[src/rtl/booth_pkg.sv]
// Shared encodings for the sign-representation converter family.
package booth_pkg;

  localparam logic MODE_2C2SM = 1'b0;
  localparam logic MODE_SM22C = 1'b1;

endpackage

[src/rtl/twoc_negate.sv]
// Combinational negate/saturate datapath between the S1 and S2 registers.
module twoc_negate
  import booth_pkg::*;
#(
  parameter int WIDTH = 64
) (
  input  logic [WIDTH-1:0] data,
  input  logic             mode,
  output logic [WIDTH-1:0] result,
  output logic             ovf,
  output logic             negz
);

  logic             sign;
  logic             mag_zero;
  logic [WIDTH-1:0] mag_ext;
  logic [WIDTH-1:0] neg_in;
  logic [WIDTH-1:0] neg_mag;

  assign sign     = data[WIDTH-1];
  assign mag_zero = (data[WIDTH-2:0] == '0);
  assign mag_ext  = {1'b0, data[WIDTH-2:0]};
  assign neg_in   = ~data + WIDTH'(1);
  assign neg_mag  = ~mag_ext + WIDTH'(1);

  // A sign bit with zero low bits is the most-negative value in 2C and -0 in SM.
  always_comb begin
    result = data;
    ovf    = 1'b0;
    negz   = 1'b0;
    if (sign) begin
      if (mode == MODE_2C2SM) begin
        if (mag_zero) begin
          result = '1;
          ovf    = 1'b1;
        end else begin
          result = {1'b1, neg_in[WIDTH-2:0]};
        end
      end else begin
        if (mag_zero) begin
          result = '0;
          negz   = 1'b1;
        end else begin
          result = neg_mag;
        end
      end
    end
  end

endmodule

[src/rtl/twoc_sm_conv.sv]
// Two-stage valid/ready converter between two's complement and sign-magnitude.
module twoc_sm_conv
  import booth_pkg::*;
#(
  parameter int WIDTH = 64,
  parameter int CNT_W = 16
) (
  input  logic             clk,
  input  logic             rst_n,
  input  logic             in_valid,
  output logic             in_ready,
  input  logic [WIDTH-1:0] in_data,
  input  logic             in_mode,
  output logic             out_valid,
  input  logic             out_ready,
  output logic [WIDTH-1:0] out_data,
  output logic             out_ovf,
  output logic             out_negz,
  output logic [CNT_W-1:0] ovf_count
);

  logic             rdy_en;
  logic             s1_valid;
  logic [WIDTH-1:0] s1_data;
  logic             s1_mode;
  logic             s1_adv;
  logic             s2_adv;
  logic             in_fire;
  logic [WIDTH-1:0] conv_data;
  logic             conv_ovf;
  logic             conv_negz;

  assign s2_adv  = !out_valid || out_ready;
  assign s1_adv  = !s1_valid || s2_adv;
  // rdy_en keeps in_ready low through reset and releases it one edge later.
  assign in_ready = rdy_en && s1_adv;
  assign in_fire  = in_valid && in_ready;

  twoc_negate #(
    .WIDTH(WIDTH)
  ) u_negate (
    .data  (s1_data),
    .mode  (s1_mode),
    .result(conv_data),
    .ovf   (conv_ovf),
    .negz  (conv_negz)
  );

  always_ff @(posedge clk) begin
    if (!rst_n) begin
      rdy_en    <= 1'b0;
      s1_valid  <= 1'b0;
      s1_data   <= '0;
      s1_mode   <= MODE_2C2SM;
      out_valid <= 1'b0;
      out_data  <= '0;
      out_ovf   <= 1'b0;
      out_negz  <= 1'b0;
      ovf_count <= '0;
    end else begin
      rdy_en <= 1'b1;

      if (s1_adv) begin
        s1_valid <= in_fire;
        if (in_fire) begin
          s1_data <= in_data;
          s1_mode <= in_mode;
        end
      end

      if (s2_adv) begin
        out_valid <= s1_valid;
        if (s1_valid) begin
          out_data <= conv_data;
          out_ovf  <= conv_ovf;
          out_negz <= conv_negz;
        end
      end

      if (out_valid && out_ready && out_ovf && (ovf_count != '1)) begin
        ovf_count <= ovf_count + CNT_W'(1);
      end
    end
  end

endmodule
[config.mk]
export PLATFORM = ihp-sg13g2
export DESIGN_NAME = twoc_sm_conv
export DESIGN_NICKNAME = d
export VERILOG_FILES = /design/src/rtl/booth_pkg.sv /design/src/rtl/twoc_negate.sv /design/src/rtl/twoc_sm_conv.sv
export SDC_FILE = /design/constraint.sdc
export NUM_CORES = 1
export LEC_CHECK = 0
export ABC_AREA = 1
export BUFFER_PORTS_ARGS = -buffer_cell sg13g2_buf_2
export CAP_MARGIN = 15
export CORE_MARGIN = 17
export CORE_UTILIZATION = 45
export CTS_CLUSTER_SIZE = 5
export DETAILED_ROUTE_END_ITERATION = 8
export HOLD_SLACK_MARGIN = 0.02
export PLACE_DENSITY = 0.67
export SETUP_SLACK_MARGIN = 0.4
export SLEW_MARGIN = 20
export SYNTH_ARGS = -nofsm -noshare
export SYNTH_HDL_FRONTEND = slang
export SYNTH_HIERARCHICAL = 1
export SYNTH_SLANG_ARGS = --single-unit
[constraint.sdc]
create_clock -name clk -period 4.1 [get_ports clk]
set_input_delay 0.615 -clock clk [delete_from_list [all_inputs] [get_ports clk]]
set_output_delay 0.615 -clock clk [all_outputs]
set_load 0.1 [all_outputs]
==> metrics.md, run 1 <==
| Metric | Value |
|---|---|
| Compound-Gate Fraction of Synth Area | `0.197` |
| Routability congestion estimate | `between 0.5 and 0.6` |
| 1st-pass router iterations | `5` |
| Rel. slew slack | `0.849` |
| PnR Total Power | `about 4.2 mW` |
| Number of global-route vias before repair | `around 7,500` |
| Sequential-to-total area share from yosys stat | `0.494` |
| Static leakage | `between 900 and 1000 nW` |
| RSZ-0062 raised after global routing | `false` |
| Commonest non-fill, non-tap cell in the layout | `inv_1` |
| Max-cap violations | `0` |
| CP Launch Type | `flop` |
| Non-Filler Instances | `roughly 1,400` |
| HP Class | `flop to flop` |
| FF+latch area | `0.00735 sq mm` |
| Failing checks | `max-fanout violations` |
| Initial antenna violation count | `0` |
| Clock latency at the later pin of the worst-skew pair | `~370 ps` |
| Pin count of the biggest net entering global routing | `17` |
| Die Y | `216 um` |
| DIE AREA | `approximately 0.047 sq mm` |
| WL Metal2 | `roughly 15,000 um` |
| Fin Clk Skew | `between 7 and 8 ps` |
| Worst-path maximum fanout | `8` |
| Worst Path Arrival | `2890 ps` |
| Buffer depth of the longest clock path | `3` |
| Fin. Hold Viols | `0` |
| CP delay by family, top | `simple AND/OR/NAND/NOR gates` |
| Data required time of the worst path | `approximately 4300 ps` |
| HP Start | `out_data[50]$_SDFFE_PN0P_` |
| Mux share of post-synthesis cell area | `0` |
| Initial Utilization | `0.461` |
| IO Count | `between 150 and 200` |
| Tap cells | `0` |
| Outcome | `finished, violations left` |
| Commonest cells after routing, fill and taps aside | `inv_1 (199), a21oi_1 (167), buf_2 (152)` |
| Num CTS Buffers | `49` |
| Via count | `slightly above 7,000` |
| Layout area overhead | `27.3%` |
| Critical path, cell by cell | `nor2_2 > nand3_1 > nor3_2 > nand4_1 > nor3_2 > nand4_1 > inv_2 > nand3_1 > buf_1 > buf_1 > buf_1 > nand2_1 > o21ai_1 > a21oi_1` |
| Critical path class | `flop to flop` |
| Metal4 wire len | `between 500 and 600 um` |
| Clock sink total | `150` |
| DRC viols | `0` |
| CTS resizes | `0` |
| Initial DRC count | `253` |
| DP Cell Count | `1,362` |
| Remaining Overflow, GRT | `0` |
| DRT Wirelength | `between 20,000 and 30,000 um` |
| Worst slew pin tran | `approximately 380 ps` |
| Most used cell, CP | `buf_1` |
| Max-fanout violation count | `1` |
| Slowest stage cell, crit path | `nand4_1` |
| Hold buffers post-CTS | `0` |
| Routed len/inst | `~20 um` |
| Metal3 WL | `between 10,000 and 15,000 um` |
| Fin nets | `1,482` |
| Worst r2r src | `s1_data[0]$_SDFFE_PN0P_` |
| CP Capture Type | `flop` |
| Final Max Tran Viols | `0` |
| VDD IR-drop max | `approximately 4.4 mV` |
| Setup bufs post-CTS | `0` |
| Crit path launch | `s1_data[0]$_SDFFE_PN0P_` |
| CTS tree | `done` |
| Mapped Cells | `between 1,000 and 1,500` |
| Post-synthesis xor/xnor area fraction | `0.0546` |
| CP bufs+invs | `4` |
| Clock Pin Slew Worst Setup and Hold Paths | `20 ps` |
| Root cell of the clock tree | `buf_8` |
| Post-route antenna net violation count | `0` |
| Fin Setup TNS | `0 ps` |
| Port bufs | `roughly 150` |
| Synth warn | `4` |
| Seq cells post-synth | `150` |
| DIE WIDTH | `216 um` |
| Synth Cell Area | `between 0.01 and 0.015 sq mm` |
| Main combinational cell family by area after synthesis | `compound AO/OA/AOI/OAI gates` |
| CP max stage delay | `approximately 380 ps` |
| Synthesized-area fraction occupied by and/or/nand/nor cells | `0.144` |
| Netlist cell types | `29` |
| First-pass GRT wire length | `45,600 um` |
| Vias per inst | `approximately 5.1` |
| FILL cells | `around 1,800` |
| Ant diodes | `0` |
| Core area | `between 0.03 and 0.04 sq mm` |
| Area taken by multi-input logic gates | `~0.006 sq mm` |
| Minimum clock period | `2650 ps` |
| PD cells | `roughly 220 mW/mm^2` |
| Fin crit share | `0.646` |
| DP HPWL | `between 20,000 and 25,000 um` |
| Row count | `47` |
| Total GRT Usage | `0.0832` |
| Fraction of layout cells with a size suffix above 1 | `0.160` |
| H-tree depth | `5` |
| Fmax | `378 MHz` |
| Synthesized area per cell | `14.3 sq um` |
| Final-report setup violation count | `0` |
==> per-layer routing <==
layer,share of wire,global-route usage
Metal3,0.45,0.134
Metal5,0,0
Metal4,0.021,0
Metal2,0.53,0.207
==> synth_stat cells (all sizes together) <==
cell,instances,area (sq um)
nand3b,4,50.8
and2,4,36.3
a21o,3,38.1
xor2,15,218
xnor2,41,595
buf,64,597
nand3,37,336
dfrbpq,150,7350
nor3,20,218
o21ai,150,1360
nor2b,4,39.9
a21oi,168,1530
inv,191,1040
nand4,9,98.0
nor4,1,10.9
nand2,115,889
nor2,53,392
nand2b,7,68.9
tiehi,1,7.26
==> cells by family (layout without fill, tap and decap cells) <==
| group | count (synthesis) | in the layout |
|---|---|---|
| compound gates | 321 | 321 |
| xor+xnor | 56 | 56 |
| buf+inv | 255 | 490 |
| flops | 150 | 150 |
| other cells | 1 | 150 |
| simple gates | 254 | 254 |
==> registers in the layout, indices dropped and copies added, names as in the netlist <==
register / count
s1_data: 64
rdy_en: 1
ovf_count: 16
s1_mode: 1
out_valid: 1
out_data: 64
out_ovf: 1
s1_valid: 1
out_negz: 1
==> final cells by class <==
class                   count  share of cell area
clock buffers              49              0.0794
clock inverters            10             0.00287
inverters                 191              0.0551
multi-input cells         631               0.311
flip-flops and latches    150               0.388
tie cells                 150              0.0575
repair buffers            240               0.107
==> path summary, 6_finish.rpt <==
check	to	slack, ps	depth (start not counted)
setup / recovery	out_data[24]$_SDFFE_PN0P_	1450	14
hold / removal	out_data[50]$_SDFFE_PN0P_	280	2
setup reg to reg	out_data[24]$_SDFFE_PN0P_	1450	14
hold reg to reg	out_data[50]$_SDFFE_PN0P_	280	2
==> tightest hold or removal path: stages (launching register included) <==
cell and delay [ps]:
dfrbpq_1 170, inv_1 30, a21oi_1 50
==> power by group <==
part / total [mW] / internal [mW] / switching (mW)
sequential: 2.11 / 2.07 / 0.0357
clock: 1.68 / 1.16 / 0.513
combinational: 0.439 / 0.132 / 0.307
==> per-stage QoR <==
| step | hold WS [ps] | instance area, sq um | util | worst slack [ps] |
|---|---|---|---|---|
| after floorplan | 266 | 16000 | - | 2250 |
| after global placement | 276 | 17400 | 0.539 | 1600 |
| after detailed placement | 277 | 17400 | 0.539 | 1440 |
| after CTS | 285 | 18900 | 0.587 | 1450 |
| after global routing | 294 | 18900 | 0.587 | 1100 |
| final | 281 | 18900 | 0.587 | 1450 |
Power figures use the tool's default switching activity.
==> run 2, diff against run 1 <==
==> constraint.sdc (replaced) <==
create_clock -name clk -period 2.7 [get_ports clk]
set_input_delay 0.405 -clock clk [delete_from_list [all_inputs] [get_ports clk]]
set_output_delay 0.405 -clock clk [all_outputs]
set_load 0.1 [all_outputs]
==> run 2 against run 1 <==
Against the previous run: the flow still finishes with violations (max-fanout violations); critical endpoint is now out_data[20]$_SDFFE_PN0P_; fmax is 25% higher; critical path depth is 1 higher; clock power is 52% higher; final cell count is 1.1% higher; critical path type unchanged; sequential power is 52% higher; global-route usage is 0.31 points higher; core utilization is 0.49 points higher.
==> metrics.md, run 2 (synthesis gave the netlist of run 1 again) <==
| Metric | Value |
|---|---|
| Fin nets | `1,498 (was 1,482)` |
| Port bufs | `152 (unchanged)` |
| Sw Ratio | `0.204 (was 0.202)` |
| 1st-pass router iterations | `4 (was 5)` |
| Worst slew pin tran | `303 ps (was 379 ps)` |
| Pin count of the biggest net entering global routing | `17 (unchanged)` |
| CP bufs+invs | `5 (was 4)` |
| Root cell of the clock tree | `buf_8 (unchanged)` |
| CTS resizes | `0 (unchanged)` |
| FF+latch area | `0.00735 sq mm (unchanged)` |
| PD cells | `337 mW/mm^2 (was 223 mW/mm^2)` |
| DRT Wirelength | `29,900 um (was 28,900 um)` |
| Worst Path Arrival | `2350 ps (was 2890 ps)` |
| Via count | `7,343 (was 7,276)` |
| H-tree depth | `5 (unchanged)` |
| Max-fanout violation count | `1 (unchanged)` |
| Slowest stage cell, crit path | `nand4_1 (unchanged)` |
| Static leakage | `916 nW (was 925 nW)` |
| Clock latency at the later pin of the worst-skew pair | `380 ps (was 370 ps)` |
| DIE WIDTH | `216 um (unchanged)` |
| WL Metal2 | `16,300 um (was 15,400 um)` |
| First-pass GRT wire length | `46,900 um (was 45,600 um)` |
| Routability congestion estimate | `0.506 (about the same)` |
| Outcome | `finished, violations left (unchanged)` |
| Critical path class | `flop to flop (unchanged)` |
| Initial DRC count | `442 (was 253)` |
| Die Y | `216 um (unchanged)` |
| Initial Utilization | `0.461 (unchanged)` |
| CP Launch Type | `flop (unchanged)` |
| CP Capture Type | `flop (unchanged)` |
| CP max stage delay | `210 ps (was 380 ps)` |
| Metal3 WL | `13,100 um (was 12,900 um)` |
| Row count | `47 (unchanged)` |
| Switching power | `1.32 mW (was 0.855 mW)` |
| Tap cells | `0 (unchanged)` |
| Failing checks | `max-fanout violations (unchanged)` |
| Logic pwr share | `0.106 (was 0.104)` |
| Fin Clk Skew | `23.7 ps (was 7.30 ps)` |
| Vias per inst | `5.11 (was 5.12)` |
| Clk pwr share | `0.397 (about the same)` |
| RSZ-0062 raised after global routing | `false (unchanged)` |
| Rel. slew slack | `0.879 (was 0.849)` |
| Clock Pin Slew Worst Setup and Hold Paths | `20 ps (about the same)` |
| Ant diodes | `0 (unchanged)` |
| Fin. Hold Viols | `0 (unchanged)` |
| Fraction of layout cells with a size suffix above 1 | `0.168 (was 0.160)` |
| Top Layer Used | `Metal4 (unchanged)` |
| Buffer depth of the longest clock path | `3 (unchanged)` |
| IO Count | `153 (unchanged)` |
| Fin Setup TNS | `0 ps (unchanged)` |
| Most used cell, CP | `buf_2 (was buf_1)` |
| Area taken by multi-input logic gates | `0.00588 sq mm (unchanged)` |
| Fin crit share | `0.782 (was 0.646)` |
| Final-report setup violation count | `0 (unchanged)` |
| Max-cap violations | `0 (unchanged)` |
| HP Class | `input pin to flop (was flop to flop)` |
| Hold buffers post-CTS | `0 (unchanged)` |
| Num CTS Buffers | `49 (unchanged)` |
| Critical path, cell by cell | `nor2_2 > nand3_1 > nor3_2 > nand4_1 > buf_2 > nor3_2 > nand4_1 > inv_2 > nand3_1 > buf_1 > buf_2 > buf_2 > nand2_1 > o21ai_1 > a21oi_1 (was nor2_2 > nand3_1 > nor3_2 > nand4_1 > nor3_2 > nand4_1 > inv_2 > nand3_1 > buf_1 > buf_1 > buf_1 > nand2_1 > o21ai_1 > a21oi_1)` |
| Fmax | `473 MHz (was 378 MHz)` |
| DIE AREA | `0.0466 sq mm (unchanged)` |
| Commonest cells after routing, fill and taps aside | `inv_1 (199), a21oi_1 (167), buf_2 (163) (was inv_1 (199), a21oi_1 (167), buf_2 (152))` |
| Core area | `0.0322 sq mm (unchanged)` |
| CTS tree | `done (unchanged)` |
| Biggest regs | `out_data (64), s1_data (64), ovf_count (16) (unchanged)` |
| Post-route antenna net violation count | `0 (unchanged)` |
| Number of global-route vias before repair | `7,525 (was 7,457)` |
| Dpl cell area | `0.0175 sq mm (was 0.0174 sq mm)` |
| FILL cells | `1,847 (was 1,826)` |
| Worst-path maximum fanout | `8 (unchanged)` |
| Metal4 wire len | `504 um (was 596 um)` |
| Clock sink total | `150 (unchanged)` |
| Routed len/inst | `20.8 um (was 20.3 um)` |
| Commonest non-fill, non-tap cell in the layout | `inv_1 (unchanged)` |
| Initial antenna violation count | `0 (unchanged)` |
| Share of power burned in registers | `0.498 (was 0.499)` |
| CP delay by family, top | `simple AND/OR/NAND/NOR gates (unchanged)` |
| DRC viols | `0 (unchanged)` |
| Final instance area | `0.0191 sq mm (was 0.0189 sq mm)` |
| Data required time of the worst path | `2940 ps (was 4340 ps)` |
| DP HPWL | `23,600 um (was 23,100 um)` |
| Final Max Tran Viols | `0 (unchanged)` |
| Pint | `5.12 mW (was 3.37 mW)` |
| Total GRT Usage | `0.0864 (was 0.0832)` |
| Layout area overhead | `28.4% (was 27.3%)` |
| VDD IR-drop max | `4.04 mV (was 4.39 mV)` |
| Minimum clock period | `2110 ps (was 2650 ps)` |
| Remaining Overflow, GRT | `0 (unchanged)` |
==> run 2: through the flow <==
| stage | setup WS [ps] | power (mW) | hold slack [ps] | util | std cells |
|---|---|---|---|---|---|
| final | 588 | 6.44 | 227 | 0.592 | 1437 |
| after detailed placement | 346 | 3.90 | 277 | 0.542 | 1369 |
| after floorplan | 852 | 3.72 | 266 | - | 1186 |
| after global placement | 475 | 3.89 | 276 | 0.542 | 1369 |
| after CTS | 517 | 6.47 | 217 | 0.591 | 1430 |
| after global routing | 395 | 6.67 | 170 | 0.592 | 1437 |
==> run 2: worst paths after layout <==
path	start	endpoint	slack, ps	cells after the start
worst max-delay path	s1_data[0]$_SDFFE_PN0P_	out_data[20]$_SDFFE_PN0P_	590	15
worst min-delay path	in_data[55]	s1_data[55]$_SDFFE_PN0P_	230	3
worst max register to register	s1_data[0]$_SDFFE_PN0P_	out_data[20]$_SDFFE_PN0P_	590	15
worst min register to register	out_data[22]$_SDFFE_PN0P_	out_data[22]$_SDFFE_PN0P_	280	2
==> run 2: power by group through the flow <==
| stage | clock, mW | combinational [mW] | sequential (mW) |
|---|---|---|---|
| 2_1_floorplan | 0 | 0.330 | 3.39 |
| 5_1_grt | 2.71 | 0.750 | 3.21 |
| 3_5_place_dp | 0 | 0.672 | 3.23 |
| 6_report | 2.56 | 0.680 | 3.20 |
| 4_1_cts | 2.59 | 0.675 | 3.20 |
| 3_3_place_gp | 0 | 0.666 | 3.23 |
==> run 2: area by class of cell <==
type | instances | share of cell area
timing repair buffer | 256 | 0.114
tie | 150 | 0.0570
multi-input combinational | 631 | 0.308
inverter | 191 | 0.0546
sequential | 150 | 0.385
clock buffer | 49 | 0.0788
clock inverter | 10 | 0.00285
==> run 2: routing by layer <==
layer / up-vias / global-route usage
Metal4: 0 / 0.000570
Metal3: 90 / 0.137
Metal5: - / 0
Metal2: 3176 / 0.217
Metal1: 4077 / -
==> run 2: worst reg2reg max path, stage by stage (launching register included) <==
cell and delay, ps:
dfrbpq_1 190, nor2_2 90, nand3_1 180, nor3_2 200, nand4_1 140, buf_2 110
nor3_2 130, nand4_1 210, inv_2 60, nand3_1 120, buf_1 120, buf_2 120
buf_2 140, nand2_1 60, o21ai_1 60, a21oi_1 70
==> run 2: timing repair <==
action                                  4_1_cts  5_1_grt
pin swaps                                     0        3
setup buffers                                 2        7
gates cloned                                  0        0
endpoints found under the setup margin       28       47
==> run 3, diff against run 2 <==
--- a/config.mk
+++ b/config.mk
@@ -13,7 +13,7 @@
 export CTS_CLUSTER_SIZE = 5
 export DETAILED_ROUTE_END_ITERATION = 8
 export HOLD_SLACK_MARGIN = 0.02
-export PLACE_DENSITY = 0.67
+export PLACE_DENSITY = 0.7
 export SETUP_SLACK_MARGIN = 0.4
 export SLEW_MARGIN = 20
 export SYNTH_ARGS = -nofsm -noshare
==> constraint.sdc (replaced) <==
create_clock -name clk -period 1.73 [get_ports clk]
set_input_delay 0.2595 -clock clk [delete_from_list [all_inputs] [get_ports clk]]
set_output_delay 0.2595 -clock clk [all_outputs]
set_load 0.1 [all_outputs]
==> run 3 against run 2 <==
Against the previous run: the flow finishes with violations (max-fanout violations, negative setup slack); critical endpoint is now out_data[8]$_SDFFE_PN0P_; sequential cell count did not move; final area rose by 8.7%; register-to-register slack got worse by 690 ps; worst hold slack got worse by 140 ps; sequential power rose by 56%; non-clock buffer count rose by 95; global-route usage rose by 0.51 points; largest power group unchanged; clock power rose by 56%.
==> metrics.md, run 3 (synthesis gave the netlist of run 1 again) <==
| Metric | Value |
|---|---|
| Core area | `0.0322 sq mm (unchanged)` |
| DRC viols | `0 (unchanged)` |
| Area taken by multi-input logic gates | `0.00618 sq mm (was 0.00588 sq mm)` |
| Worst-path maximum fanout | `4 (was 8)` |
| Tap cells | `0 (unchanged)` |
| Post-route antenna net violation count | `0 (unchanged)` |
| CP Capture Type | `flop (unchanged)` |
| 1st-pass router iterations | `5 (was 4)` |
| Ant diodes | `0 (unchanged)` |
| Max-cap violations | `0 (unchanged)` |
| WL Metal2 | `17,500 um (was 16,300 um)` |
| RSZ-0062 raised after global routing | `true (was false)` |
| Reg2Reg Setup Slack | `-110 ps (was 590 ps)` |
| Die Y | `216 um (unchanged)` |
| Remaining Overflow, GRT | `0 (unchanged)` |
| R2R depth | `20 (was 15)` |
| WHS Path Cells | `3 (unchanged)` |
| PD cells | `489 mW/mm^2 (was 337 mW/mm^2)` |
| Rel. slew slack | `0.865 (was 0.879)` |
| Failing checks | `max-fanout violations, negative setup slack (was max-fanout violations)` |
| Num CTS Buffers | `49 (unchanged)` |
| Hold buffers post-CTS | `0 (unchanged)` |
| DIE AREA | `0.0466 sq mm (unchanged)` |
| DIE WIDTH | `216 um (unchanged)` |
| Port bufs | `152 (unchanged)` |
| Fin Clk Skew | `17.4 ps (was 23.7 ps)` |
| FF+latch area | `0.00736 sq mm (was 0.00735 sq mm)` |
| Buffer depth of the longest clock path | `3 (unchanged)` |
| Critical path, cell by cell | `nor2_2 > nand3_1 > buf_1 > buf_1 > buf_1 > buf_1 > buf_1 > buf_1 > buf_1 > buf_1 > buf_1 > buf_1 > buf_2 > nor2_2 > nor2_2 > a21oi_2 > xor2_1 > nand2_2 > o21ai_1 > a21oi_1 (was nor2_2 > nand3_1 > nor3_2 > nand4_1 > buf_2 > nor3_2 > nand4_1 > inv_2 > nand3_1 > buf_1 > buf_2 > buf_2 > nand2_1 > o21ai_1 > a21oi_1)` |
| Layout area overhead | `39.5% (was 28.4%)` |
| Slowest stage cell, crit path | `dfrbpq_1 (was nand4_1)` |
| DRT Wirelength | `32,000 um (was 29,900 um)` |
| Initial antenna violation count | `0 (unchanged)` |
| Reg2Reg Capture Point | `out_data[8]$_SDFFE_PN0P_ (was out_data[20]$_SDFFE_PN0P_)` |
| HP Class | `input pin to flop (unchanged)` |
| Total GRT Usage | `0.0915 (was 0.0864)` |
| Row count | `47 (unchanged)` |
| PnR Total Power | `10.1 mW (was 6.44 mW)` |
| Fin nets | `1,593 (was 1,498)` |
| CP max stage delay | `180 ps (was 210 ps)` |
| Top Layer Used | `Metal4 (unchanged)` |
| Initial DRC count | `292 (was 442)` |
| Via count | `7,761 (was 7,343)` |
| Critical path class | `flop to flop (unchanged)` |
| First-pass GRT wire length | `50,100 um (was 46,900 um)` |
| Clock Pin Slew Worst Setup and Hold Paths | `30 ps (was 20 ps)` |
| CP bufs+invs | `11 (was 5)` |
| CTS tree | `done (unchanged)` |
| Fin. Hold Viols | `0 (unchanged)` |
| Max-fanout violation count | `1 (unchanged)` |
| Minimum clock period | `1840 ps (was 2110 ps)` |
| Final-report setup violation count | `49 (was 0)` |
| Biggest regs | `out_data (64), s1_data (64), ovf_count (16) (unchanged)` |
| Final Max Tran Viols | `0 (unchanged)` |
| Metal3 WL | `13,500 um (was 13,100 um)` |
| Pin count of the biggest net entering global routing | `17 (unchanged)` |
| DP Cell Count | `1,431 (was 1,369)` |
| Fmax | `545 MHz (was 473 MHz)` |
| Outcome | `finished, violations left (unchanged)` |
| Routed len/inst | `20.9 um (was 20.8 um)` |
| Metal4 wire len | `1020 um (was 504 um)` |
| Initial Utilization | `0.461 (unchanged)` |
| Commonest cells after routing, fill and taps aside | `inv_1 (196), buf_2 (176), a21oi_1 (157), o21ai_1 (150), tiehi (150) (was inv_1 (199), a21oi_1 (167), buf_2 (163))` |
| Most used cell, CP | `buf_1 (was buf_2)` |
| VDD IR-drop max | `8.06 mV (was 4.04 mV)` |
| Fin crit share | `1.06 (was 0.782)` |
| Worst slew pin tran | `339 ps (was 303 ps)` |
| Vias per inst | `5.07 (was 5.11)` |
| CP Launch Type | `flop (unchanged)` |
| IO Count | `153 (unchanged)` |
| Data required time of the worst path | `1970 ps (was 2940 ps)` |
| Worst Path Arrival | `2070 ps (was 2350 ps)` |
| Fraction of layout cells with a size suffix above 1 | `0.238 (was 0.168)` |
| Clock latency at the later pin of the worst-skew pair | `370 ps (was 380 ps)` |
| Number of global-route vias before repair | `8,098 (was 7,525)` |
| H-tree depth | `5 (unchanged)` |
| Hold Path Sink | `s1_data[19]$_SDFFE_PN0P_ (was s1_data[55]$_SDFFE_PN0P_)` |
| Worst r2r src | `s1_data[0]$_SDFFE_PN0P_ (unchanged)` |
| HP Start | `in_data[19] (was in_data[55])` |
| Clock sink total | `150 (unchanged)` |
| Fin worst setup slack | `-105 ps (was 588 ps)` |
| Non-Filler Instances | `1,532 (was 1,437)` |
| Routability congestion estimate | `0.516 (was 0.506)` |
| Root cell of the clock tree | `buf_8 (unchanged)` |
| FILL cells | `1,701 (was 1,847)` |
| Static leakage | `854 nW (was 916 nW)` |
| Final Core Density | `0.644 (was 0.592)` |
| Fin Setup TNS | `-1330 ps (was 0 ps)` |
| DP HPWL | `24,100 um (was 23,600 um)` |
| Hold_ws | `89.0 ps (was 227 ps)` |
| CP delay by family, top | `buffers and inverters (was simple AND/OR/NAND/NOR gates)` |
| Commonest non-fill, non-tap cell in the layout | `inv_1 (unchanged)` |
==> run 3: how the worst max path moves through the flow <==
stage                             from                        end  slack, ps  cells after the start
2_1_floorplan  s1_data[0]$_SDFFE_PN0P_  out_data[43]$_SDFFE_PN0P_        -50                     13
3_3_place_gp   s1_data[0]$_SDFFE_PN0P_  out_data[53]$_SDFFE_PN0P_        -30                     13
3_5_place_dp   s1_data[0]$_SDFFE_PN0P_  out_data[53]$_SDFFE_PN0P_        -90                     13
4_1_cts        s1_data[0]$_SDFFE_PN0P_   out_data[8]$_SDFFE_PN0P_        -70                     20
5_1_grt        s1_data[0]$_SDFFE_PN0P_  out_data[11]$_SDFFE_PN0P_       -240                     15
6_report       s1_data[0]$_SDFFE_PN0P_   out_data[8]$_SDFFE_PN0P_       -110                     20
==> run 3: layer usage <==
| layer | vias up | global-route usage |
|---|---|---|
| Metal1 | 4282 | - |
| Metal2 | 3346 | 0.228 |
| Metal3 | 133 | 0.143 |
| Metal4 | 0 | 0.00351 |
| Metal5 | - | 0 |
==> run 3: metrics by stage <==
step / worst slack, ps / cell area [sq um]
after floorplan: -46.0 / 16000
after global placement: -29.3 / 18100
after detailed placement: -94.4 / 18100
after CTS: -66.1 / 20600
after global routing: -238 / 20800
final: -105 / 20800
==> run 3: cell type report <==
class | instances | share of cell area
Inverter | 191 | 0.0509
Multi-Input combinational cell | 631 | 0.298
Tie cell | 150 | 0.0525
Clock buffer | 49 | 0.0725
Clock inverter | 10 | 0.00262
Sequential cell | 150 | 0.355
Timing Repair Buffer | 351 | 0.169
==> run 3: worst reg2reg max path, stage delays in order (launching register included) <==
cell and delay, ps:
dfrbpq_1 180, nor2_2 70, nand3_1 130, buf_1 90
buf_1 60, buf_1 70, buf_1 70, buf_1 70
buf_1 70, buf_1 60, buf_1 70, buf_1 70
buf_1 60, buf_2 90, nor2_2 80, nor2_2 60
a21oi_2 70, xor2_1 130, nand2_2 60, o21ai_1 90
a21oi_1 50
==> run 3: power breakdown <==
group	internal, mW	total, mW	switching (mW)
clock	2.76	3.99	1.23
sequential	4.92	4.99	0.0744
combinational	0.379	1.17	0.789
total	8.05	10.1	2.09
==> run 3: repair_timing <==
action | 4_1_cts | 5_1_grt
gates resized for setup | 94 | 26
setup endpoints to repair | 92 | 122
pin swaps | 76 | 16
setup buffers | 32 | 10
